--- src/rtl/pipelined_adder_unit.sv ---
// pipelined_adder_unit
// Add/sub with optional signed saturation, carried through STAGES registered
// slots with valid/ready flow control on both sides. The arithmetic result is
// formed from the input beat and captured in the first slot; later slots only
// delay it. A slot refills when it is empty or when the slot after it is moving
// on, so a stalled output lets upstream beats close up any gaps.
module pipelined_adder_unit #(
    parameter int WIDTH  = 32,
    parameter int STAGES = 2,
    parameter int TAG_W  = 4
) (
    input  logic             clock,
    input  logic             reset,
    input  logic             io_in_valid,
    output logic             io_in_ready,
    input  logic [WIDTH-1:0] io_in_a,
    input  logic [WIDTH-1:0] io_in_b,
    input  logic [1:0]       io_in_op,
    input  logic [TAG_W-1:0] io_in_tag,
    output logic             io_out_valid,
    input  logic             io_out_ready,
    output logic [WIDTH-1:0] io_out_sum,
    output logic             io_out_carry,
    output logic             io_out_ovf,
    output logic [TAG_W-1:0] io_out_tag
);

    localparam int MSB = WIDTH - 1;

    // Per-slot state
    logic [STAGES-1:0] valid_q, valid_d;
    logic [STAGES-1:0] carry_q, carry_d;
    logic [STAGES-1:0] ovf_q,   ovf_d;
    logic [WIDTH-1:0]  sum_q [STAGES];
    logic [WIDTH-1:0]  sum_d [STAGES];
    logic [TAG_W-1:0]  tag_q [STAGES];
    logic [TAG_W-1:0]  tag_d [STAGES];

    // Slot load enables; room_s accumulates "something downstream can move"
    logic [STAGES-1:0] load_s;
    logic              room_s;

    // Arithmetic on the incoming beat
    logic             is_sub_s;
    logic             is_sat_s;
    logic [WIDTH-1:0] b_eff_s;
    logic [WIDTH:0]   wide_s;
    logic [WIDTH-1:0] wrap_s;
    logic [WIDTH-1:0] res_s;
    logic             carry_s;
    logic             ovf_s;

    // Form the wrapped sum/difference, carry/borrow, overflow and saturated result
    always_comb begin
        is_sub_s = io_in_op[0];
        is_sat_s = io_in_op[1];
        // Subtraction is a + ~b + 1; the ~b operand also gives the correct
        // signed-overflow test for the true difference (including b = min).
        b_eff_s  = is_sub_s ? ~io_in_b : io_in_b;
        wide_s   = {1'b0, io_in_a} + {1'b0, b_eff_s} + {{WIDTH{1'b0}}, is_sub_s};
        wrap_s   = wide_s[WIDTH-1:0];
        carry_s  = is_sub_s ? ~wide_s[WIDTH] : wide_s[WIDTH];
        ovf_s    = (io_in_a[MSB] == b_eff_s[MSB]) && (wrap_s[MSB] != io_in_a[MSB]);
        if (is_sat_s && ovf_s) begin
            res_s = io_in_a[MSB] ? {1'b1, {(WIDTH-1){1'b0}}} : {1'b0, {(WIDTH-1){1'b1}}};
        end else begin
            res_s = wrap_s;
        end
    end

    // A slot may load when it or any slot after it is empty, or the output is being taken
    always_comb begin
        load_s = '0;
        room_s = io_out_ready;
        for (int k = STAGES - 1; k >= 0; k--) begin
            room_s    = room_s | ~valid_q[k];
            load_s[k] = room_s;
        end
    end

    // Next-state for every slot: hold by default, shift in from the previous slot when loading
    always_comb begin
        for (int k = 0; k < STAGES; k++) begin
            valid_d[k] = valid_q[k];
            carry_d[k] = carry_q[k];
            ovf_d[k]   = ovf_q[k];
            sum_d[k]   = sum_q[k];
            tag_d[k]   = tag_q[k];
        end
        if (load_s[0]) begin
            valid_d[0] = io_in_valid;
        end else begin
            valid_d[0] = valid_q[0];
        end
        if (load_s[0] && io_in_valid) begin
            carry_d[0] = carry_s;
            ovf_d[0]   = ovf_s;
            sum_d[0]   = res_s;
            tag_d[0]   = io_in_tag;
        end else begin
            carry_d[0] = carry_q[0];
        end
        for (int k = 1; k < STAGES; k++) begin
            if (load_s[k]) begin
                valid_d[k] = valid_q[k-1];
            end else begin
                valid_d[k] = valid_q[k];
            end
            if (load_s[k] && valid_q[k-1]) begin
                carry_d[k] = carry_q[k-1];
                ovf_d[k]   = ovf_q[k-1];
                sum_d[k]   = sum_q[k-1];
                tag_d[k]   = tag_q[k-1];
            end else begin
                carry_d[k] = carry_q[k];
            end
        end
    end

    // Slot registers; reset discards every in-flight beat immediately
    always_ff @(posedge clock or negedge reset) begin
        if (!reset) begin
            valid_q <= '0;
            carry_q <= '0;
            ovf_q   <= '0;
            for (int k = 0; k < STAGES; k++) begin
                sum_q[k] <= '0;
                tag_q[k] <= '0;
            end
        end else begin
            valid_q <= valid_d;
            carry_q <= carry_d;
            ovf_q   <= ovf_d;
            for (int k = 0; k < STAGES; k++) begin
                sum_q[k] <= sum_d[k];
                tag_q[k] <= tag_d[k];
            end
        end
    end

    assign io_in_ready  = load_s[0];
    assign io_out_valid = valid_q[STAGES-1];
    assign io_out_sum   = sum_q[STAGES-1];
    assign io_out_carry = carry_q[STAGES-1];
    assign io_out_ovf   = ovf_q[STAGES-1];
    assign io_out_tag   = tag_q[STAGES-1];

endmodule

--- config.mk ---
export PLATFORM = ihp-sg13g2
export DESIGN_NAME = pipelined_adder_unit
export DESIGN_NICKNAME = d
export VERILOG_FILES = /design/src/rtl/pipelined_adder_unit.sv
export SDC_FILE = /design/constraint.sdc
export NUM_CORES = 1
export LEC_CHECK = 0
export BUFFER_PORTS_ARGS = -buffer_cell sg13g2_buf_2
export CORE_ASPECT_RATIO = 1.5
export CORE_MARGIN = 35
export CORE_UTILIZATION = 30
export CTS_CLUSTER_DIAMETER = 120
export DETAILED_ROUTE_END_ITERATION = 12
export PLACE_DENSITY = 0.46
export SYNTH_ARGS = -nofsm -noshare
export SYNTH_HDL_FRONTEND = slang
export SYNTH_SLANG_ARGS = --single-unit
--- constraint.sdc ---
create_clock -name clock -period 3.5 [get_ports clock]
set_input_delay 0.7 -clock clock [delete_from_list [all_inputs] [get_ports clock]]
set_output_delay 0.7 -clock clock [all_outputs]
set_load 0.05 [all_outputs]
==> results_dict.tcl, run 1 <==
set metrics [dict create \
    yosysSeqAreaShare_pct 31.7 \
    setup_violations 0 \
    yosysWarnings 1 \
    cts_tree "built" \
    required_ps 3650 \
    worstHoldStart "io_out_sum[25]" \
    gp_congestion 0.496 \
    area_growth_pct 11.3 \
    avgSynthCellArea_um2 13.0 \
    ir_worst_vdd_uv 5610 \
    port_buffers 113 \
    cp_max_fo 8 \
    cts_resized 0 \
    num_rows 64 \
    synth.most_common_cell "o21ai_1" \
    fillers 2722 \
    status "finished, final reports clean" \
    synthCells 926 \
    timing.rr.start "valid_q[1]" \
    fp.coreArea_um2 39600 \
    numCtsBuffers 25 \
    rsz0062_at_grt "no" \
    hold_viol_final 0 \
    postCtsSetupBuffers 0 \
    die_w_um 234 \
    start_util_pct 30.5 \
    synth_nets 1000 \
    clock-sinks 78 \
    ant_nets 0 \
    ys.flop_type "dfrbpq_1" \
    wl_metal2_mm 14.9 \
    cp-startpoint "io_in_op[0]" \
    leakage_nw 1690 \
    dr.pass1.iters 4 \
    root_buffer "buf_8" \
    drv_fanout 0 \
    worst_setup_path_start_kind "primary input" \
    synth-seq-cells 78 \
    max_freq_mhz 314 \
    post-dp-hpwl_mm 23.5 \
    pin_count 114 \
    antenna_cells 0 \
    vias_per_cell 5.88 \
    synth.distinct_cells 37 \
    ctsHoldBuffers 0 \
    ys_top_cells_by_count "o21ai_1 (96), buf_1 (91), nand2_1 (86)" \
    grt_pass1_wl_mm 41.5 \
    crit_type "in -> reg" \
    worst_pin_slew_ps 311 \
    slew_violations 0 \
    fin_worst_skew_ps 3.17 \
    die_h_um 316 \
    post-route-period-util_pct 91.1 \
    slew_headroom_pct 87.6 \
    end_kind "flop" \
    track_usage_pct 4.87 \
    grt_pass1_vias 6229 \
    netlist_area_um2 12100 \
    die-area_um2 73800 \
    nNetsFinal 1107 \
    cap_violations 0 \
    finalPower_w 0.00349 \
    synth_top_area_share_pct 31.7 \
    arrival_ps 3340 \
    fin_setup_tns_ps 0 \
    multi_input_area_um2 6800 \
    post_drt_wl_per_cell_um 26.7 \
    drt-total-wl_mm 27.6 \
    drtIter0Drc 217 \
    yosysTopAreaCell "dfrbpq_1" \
    layout-drive-gt1-share_pct 15.3 \
    vias 6076 \
    drc 0 \
    cts_buffer_depth 3 \
    seqCellArea_um2 3820 \
    grt.overflow.total 0 \
    synthTopCellsByArea "dfrbpq_1 (32%), o21ai_1 (7.2%), xnor2_1 (7.1%)" \
    tap_cells 0 \
    grt_start_max_net_pins 9 \
    route.metal3.wl_mm 12.6 \
    post-route-min-period_ps 3190 \
    clock_latency_ps 280 \
    clk_pin_slew_ps 30 \
    htreeDepth 4 \
    wl_metal4_um 142 \
    hold_path.class "reg -> reg" \
    pwr_density_cell_nw_per_um2 260 \
    grt_antenna_before_repair 0 \
]
-- cell usage in the layout (no fill, tap or decap), drive strengths merged --
| cell type | Yosys | routed |
|---|---|---|
| nand2b | 34 | 34 |
| and2 | 15 | 15 |
| xnor2 | 59 | 59 |
| or3 | 6 | 6 |
| and3 | 3 | 3 |
| a22oi | 52 | 52 |
| nor4 | 6 | 6 |
| o21ai | 96 | 96 |
| nand2 | 87 | 87 |
| nand3 | 58 | 58 |
| nand3b | 9 | 9 |
| buf | 120 | 225 |
| nor2b | 18 | 18 |
| a221oi | 10 | 10 |
| or4 | 4 | 4 |
| and4 | 1 | 1 |
| dfrbpq | 78 | 78 |
| nor2 | 41 | 41 |
| a21oi | 67 | 67 |
| mux2 | 13 | 13 |
| or2 | 18 | 18 |
| inv | 61 | 63 |
| a21o | 14 | 14 |
| xor2 | 32 | 32 |
| nor3 | 18 | 18 |
| nand4 | 6 | 6 |
-- final timing paths --
check                      slack (ps)              to  cells after the start
max in group asynchronous        2070       sum_q[36]                      4
max                               310      carry_q[0]                     19
min reg2reg                       280  io_out_sum[25]                      2
min in group asynchronous         650      carry_q[1]                      1
max reg2reg                      2190   io_out_sum[5]                      7
min                               280  io_out_sum[25]                      2
-- critical path, cell delays in order --
cell      delay [ps]
buf_2             80
buf_2            130
buf_2            130
xor2_1           120
nand2_1           70
nand2_1           60
o21ai_1          120
o21ai_1          180
o21ai_1          240
nand4_1          210
a221oi_1         260
a22oi_1          200
nor4_1           190
or4_2            170
o21ai_1           90
nand2_2           80
a21o_1            90
nand4_1          130
a22oi_1          100
-- cells by family (layout without fill, tap and decap cells) --
kind of cell           count (synthesis)  after routing  share of synthesized area (%)
AO/OA/AOI/OAI                        239            239                           19.6
XOR/XNOR                              91             91                           10.9
buffers and inverters                181            288                           12.1
flip-flops                            78             78                           31.7
multiplexers                          13             13                           1.95
AND/OR/NAND/NOR                      324            324                           23.7
-- final cells by class --
class	count	share of cell area, %
multi-input combinational	667	50.6
sequential	78	28.4
timing repair buffer	200	12.7
clock buffer	25	5.69
inverter	61	2.47
clock inverter	2	0.0810
-- power by group --
part	internal (W)	switching, W
Clock	0.000687	0.000288
Combinational	0.000343	0.000617
Sequential	0.00150	0.0000540
-- stage by stage --
| stage | hold slack, ps | cells | setup WS (ps) | area (um^2) | util [%] |
|---|---|---|---|---|---|
| final | 279 | 1033 | 311 | 13400 | 33.9 |
| after global routing | 296 | 1033 | 51.4 | 13400 | 33.9 |
| after CTS | 284 | 1033 | 325 | 13400 | 33.9 |
| after global placement | 273 | 1006 | 47.3 | 12700 | 32.0 |
| after detailed placement | 276 | 1006 | 25.6 | 12700 | 32.0 |
| after floorplan | 260 | 926 | 439 | 12100 | - |
-- sequential cells by signal, indices dropped and copies added (netlist names) --
register / flops
tag_q: 4
sum_q: 32
ovf_q: 2
valid_q: 2
io_out_sum: 32
carry_q: 2
io_out_tag: 4
-- routing by layer --
metal | part of all wire, % | track usage (%)
Metal3 | 46 | 7.90
Metal4 | 0.51 | 0
Metal2 | 54 | 12.0
Metal5 | 0 | 0
(Power assumes the default switching activity.)
==> inputs of run 2 (changes only) <==
--- a/config.mk
+++ b/config.mk
@@ -5,13 +5,14 @@
 export SDC_FILE = /design/constraint.sdc
 export NUM_CORES = 1
 export LEC_CHECK = 0
+export ABC_AREA = 1
 export BUFFER_PORTS_ARGS = -buffer_cell sg13g2_buf_2
 export CORE_ASPECT_RATIO = 1.5
 export CORE_MARGIN = 35
 export CORE_UTILIZATION = 30
 export CTS_CLUSTER_DIAMETER = 120
 export DETAILED_ROUTE_END_ITERATION = 12
-export PLACE_DENSITY = 0.46
+export PLACE_DENSITY = 0.47
 export SYNTH_ARGS = -nofsm -noshare
 export SYNTH_HDL_FRONTEND = slang
 export SYNTH_SLANG_ARGS = --single-unit
==> run 2 against run 1 <==
Compared with the run above: total power up 3.5%; largest cell class unchanged; die area down 18%; critical path depth up 15; critical endpoint is now sum_q[37]; sequential share of layout area up 7.0 points; largest power group unchanged; the flow now finishes with violations (max-fanout violations); maximum frequency up 0.80%.
==> results_dict.tcl, run 2 <==
set metrics [dict create \
    status "finished with violations" \
    violations "max-fanout violations" \
    yosysTopAreaCell "dfrbpq_1" \
    num_rows 56 \
    worstHoldStart "io_out_tag[3]" \
    vias 4249 \
    fp.coreArea_um2 30300 \
    dr.pass1.iters 4 \
    drc 0 \
    post-dp-hpwl_mm 17.6 \
    ant_nets 0 \
    root_buffer "buf_8" \
    clk_pin_slew_ps 30 \
    clock_latency_ps 300 \
    layout_common_cells "nand2_1 (138), buf_2 (117), inv_1 (111)" \
    area_growth_pct 17.1 \
    grt_pass1_vias 4634 \
    required_ps 3660 \
    arrival_ps 3320 \
    yosysSeqAreaShare_pct 41.5 \
    die-area_um2 60700 \
    post-route-min-period_ps 3160 \
    cts_buffer_depth 2 \
    worst_pin_slew_ps 238 \
    cp_top_family "simple AND/OR/NAND/NOR gates" \
    ys.flop_type "dfrbpq_1" \
    slew_headroom_pct 90.5 \
    rr_endpoint "io_out_sum[17]" \
    port_buffers 113 \
    fin_util_pct 35.6 \
    r2r_slack_ps 2110 \
    avgSynthCellArea_um2 13.3 \
    worst_setup_path_start_kind "primary input" \
    drt-total-wl_mm 20.3 \
    gp_congestion 0.525 \
    clock-sinks 78 \
    ys_top_cells_by_count "nand2_1 (138), inv_1 (109), dfrbpq_1 (78)" \
    synth.distinct_cells 24 \
    ctsHoldBuffers 0 \
    pwr_density_cell_nw_per_um2 334 \
    cts_tree "built" \
    grt_pass1_wl_mm 30.7 \
    grt.overflow.total 0 \
    grt_start_max_net_pins 17 \
    hold_path.class "reg -> reg" \
    start_util_pct 30.4 \
    drtIter0Drc 160 \
    pin_count 114 \
    end_kind "flop" \
    synthTopCellsByArea "dfrbpq_1 (41%), nand2_1 (11%), inv_1 (6.4%)" \
    cp-startpoint "io_in_op[0]" \
    crit_type "in -> reg" \
    worstHoldPathCells 2 \
    netlist_area_um2 9220 \
    slowest_stage "buf_1" \
    synth.most_common_cell "nand2_1" \
    critPathBufInv 3 \
    antenna_cells 0 \
    slew_violations 0 \
    cp_max_fo 8 \
    nNetsFinal 895 \
    r2r_cells 8 \
    min_to "io_out_tag[3]" \
    post-route-period-util_pct 90.4 \
    layout_commonest_cell "nand2_1" \
    slowest_delay_ps 180 \
    crit_top_cell "nand2_2" \
    drv_fanout 1 \
    layout-drive-gt1-share_pct 21.2 \
    yosysWarnings 1 \
    ir_worst_vdd_uv 2650 \
    synth-seq-cells 78 \
    die_h_um 285 \
    grt_antenna_before_repair 0 \
    leakage_nw 1270 \
    synth_nets 765 \
    setup_violations 0 \
    numCtsBuffers 17 \
    synth_top_area_share_pct 41.5 \
    fin_worst_skew_ps 9.74 \
    synthCells 691 \
    cap_violations 0 \
    vias_per_cell 5.18 \
    track_usage_pct 4.54 \
    final_cells 821 \
    timing.rr.start "valid_q[1]" \
    post_drt_wl_per_cell_um 24.7 \
    hold_viol_final 0 \
    max_freq_mhz 316 \
    die_w_um 213 \
    tap_cells 0 \
    htreeDepth 4 \
    numPlacedInstances 801 \
]
run 2: cell count changes after synthesis, moves of 43 or more:
| cell | before | now |
|---|---|---|
| nand3_1 | 58 | 15 |
| buf_1 | 91 | 47 |
| inv_1 | 61 | 109 |
| a21oi_1 | 66 | 12 |
| nand2_1 | 86 | 138 |
| o21ai_1 | 96 | 52 |
run 2: power breakdown:
group	total [W]	switching [W]	internal (W)
logic	0.000997	0.000678	0.000319
clock network	0.000972	0.000286	0.000685
registers	0.00164	0.0000728	0.00157
total	0.00361	0.00104	0.00257
run 2: repair_timing:
action / 4_1_cts / 5_1_grt
hold endpoints to repair: 0 / 0
setup endpoints to repair: 0 / 19
gates resized for setup: 0 / 4
setup buffers: 0 / 1
run 2: through the flow:
stage | hold slack [ps] | area (um^2) | setup TNS, ps | setup WS (ps) | total power [W]
after floorplan | 266 | 9220 | 0 | 473 | 0.00240
after global placement | 278 | 10000 | 0 | 3.83 | 0.00266
after detailed placement | 281 | 10000 | -943 | -65.3 | 0.00267
after CTS | 290 | 10800 | 0 | 240 | 0.00365
after global routing | 301 | 10800 | -0.672 | -0.650 | 0.00379
final | 287 | 10800 | 0 | 337 | 0.00361
run 2: routing by layer:
metal   vias to the layer above  routed length [um]  global-route usage [%]
Metal5                        -                   0                       0
Metal4                        0                 217                       0
Metal3                       15                8970                    7.28
Metal2                     1833               11100                    11.3
Metal1                     2401                   -                       -
run 2: worst max path at each step:
stage | end | slack [ps] | cells after the start
after floorplan | sum_q[50] | 470 | 35
after global placement | sum_q[35] | 4 | 29
after detailed placement | sum_q[34] | -70 | 23
after CTS | sum_q[34] | 240 | 23
after global routing | sum_q[48] | -0.7 | 36
final | sum_q[37] | 340 | 34
run 2: cells by family after synthesis:
family | after synthesis | share of synthesized area (%)
AO/OA/AOI/OAI | 97 | 10.3
XOR/XNOR | 63 | 9.92
buffers and inverters | 170 | 13.5
flip-flops | 78 | 41.5
multiplexers | 2 | 0.394
AND/OR/NAND/NOR | 281 | 24.4
run 2: final cells by class:
class | count | area [um^2]
multi-input combinational | 443 | 4150
timing repair buffer | 170 | 1450
clock inverter | 2 | 10.9
sequential | 78 | 3820
clock buffer | 17 | 749
fill | 2049 | 19500
inverter | 111 | 611
run 2: worst min-delay path, stage by stage (launching register included):
cell,delay (ps)
dfrbpq_1,170
nand2_1,40
o21ai_1,40
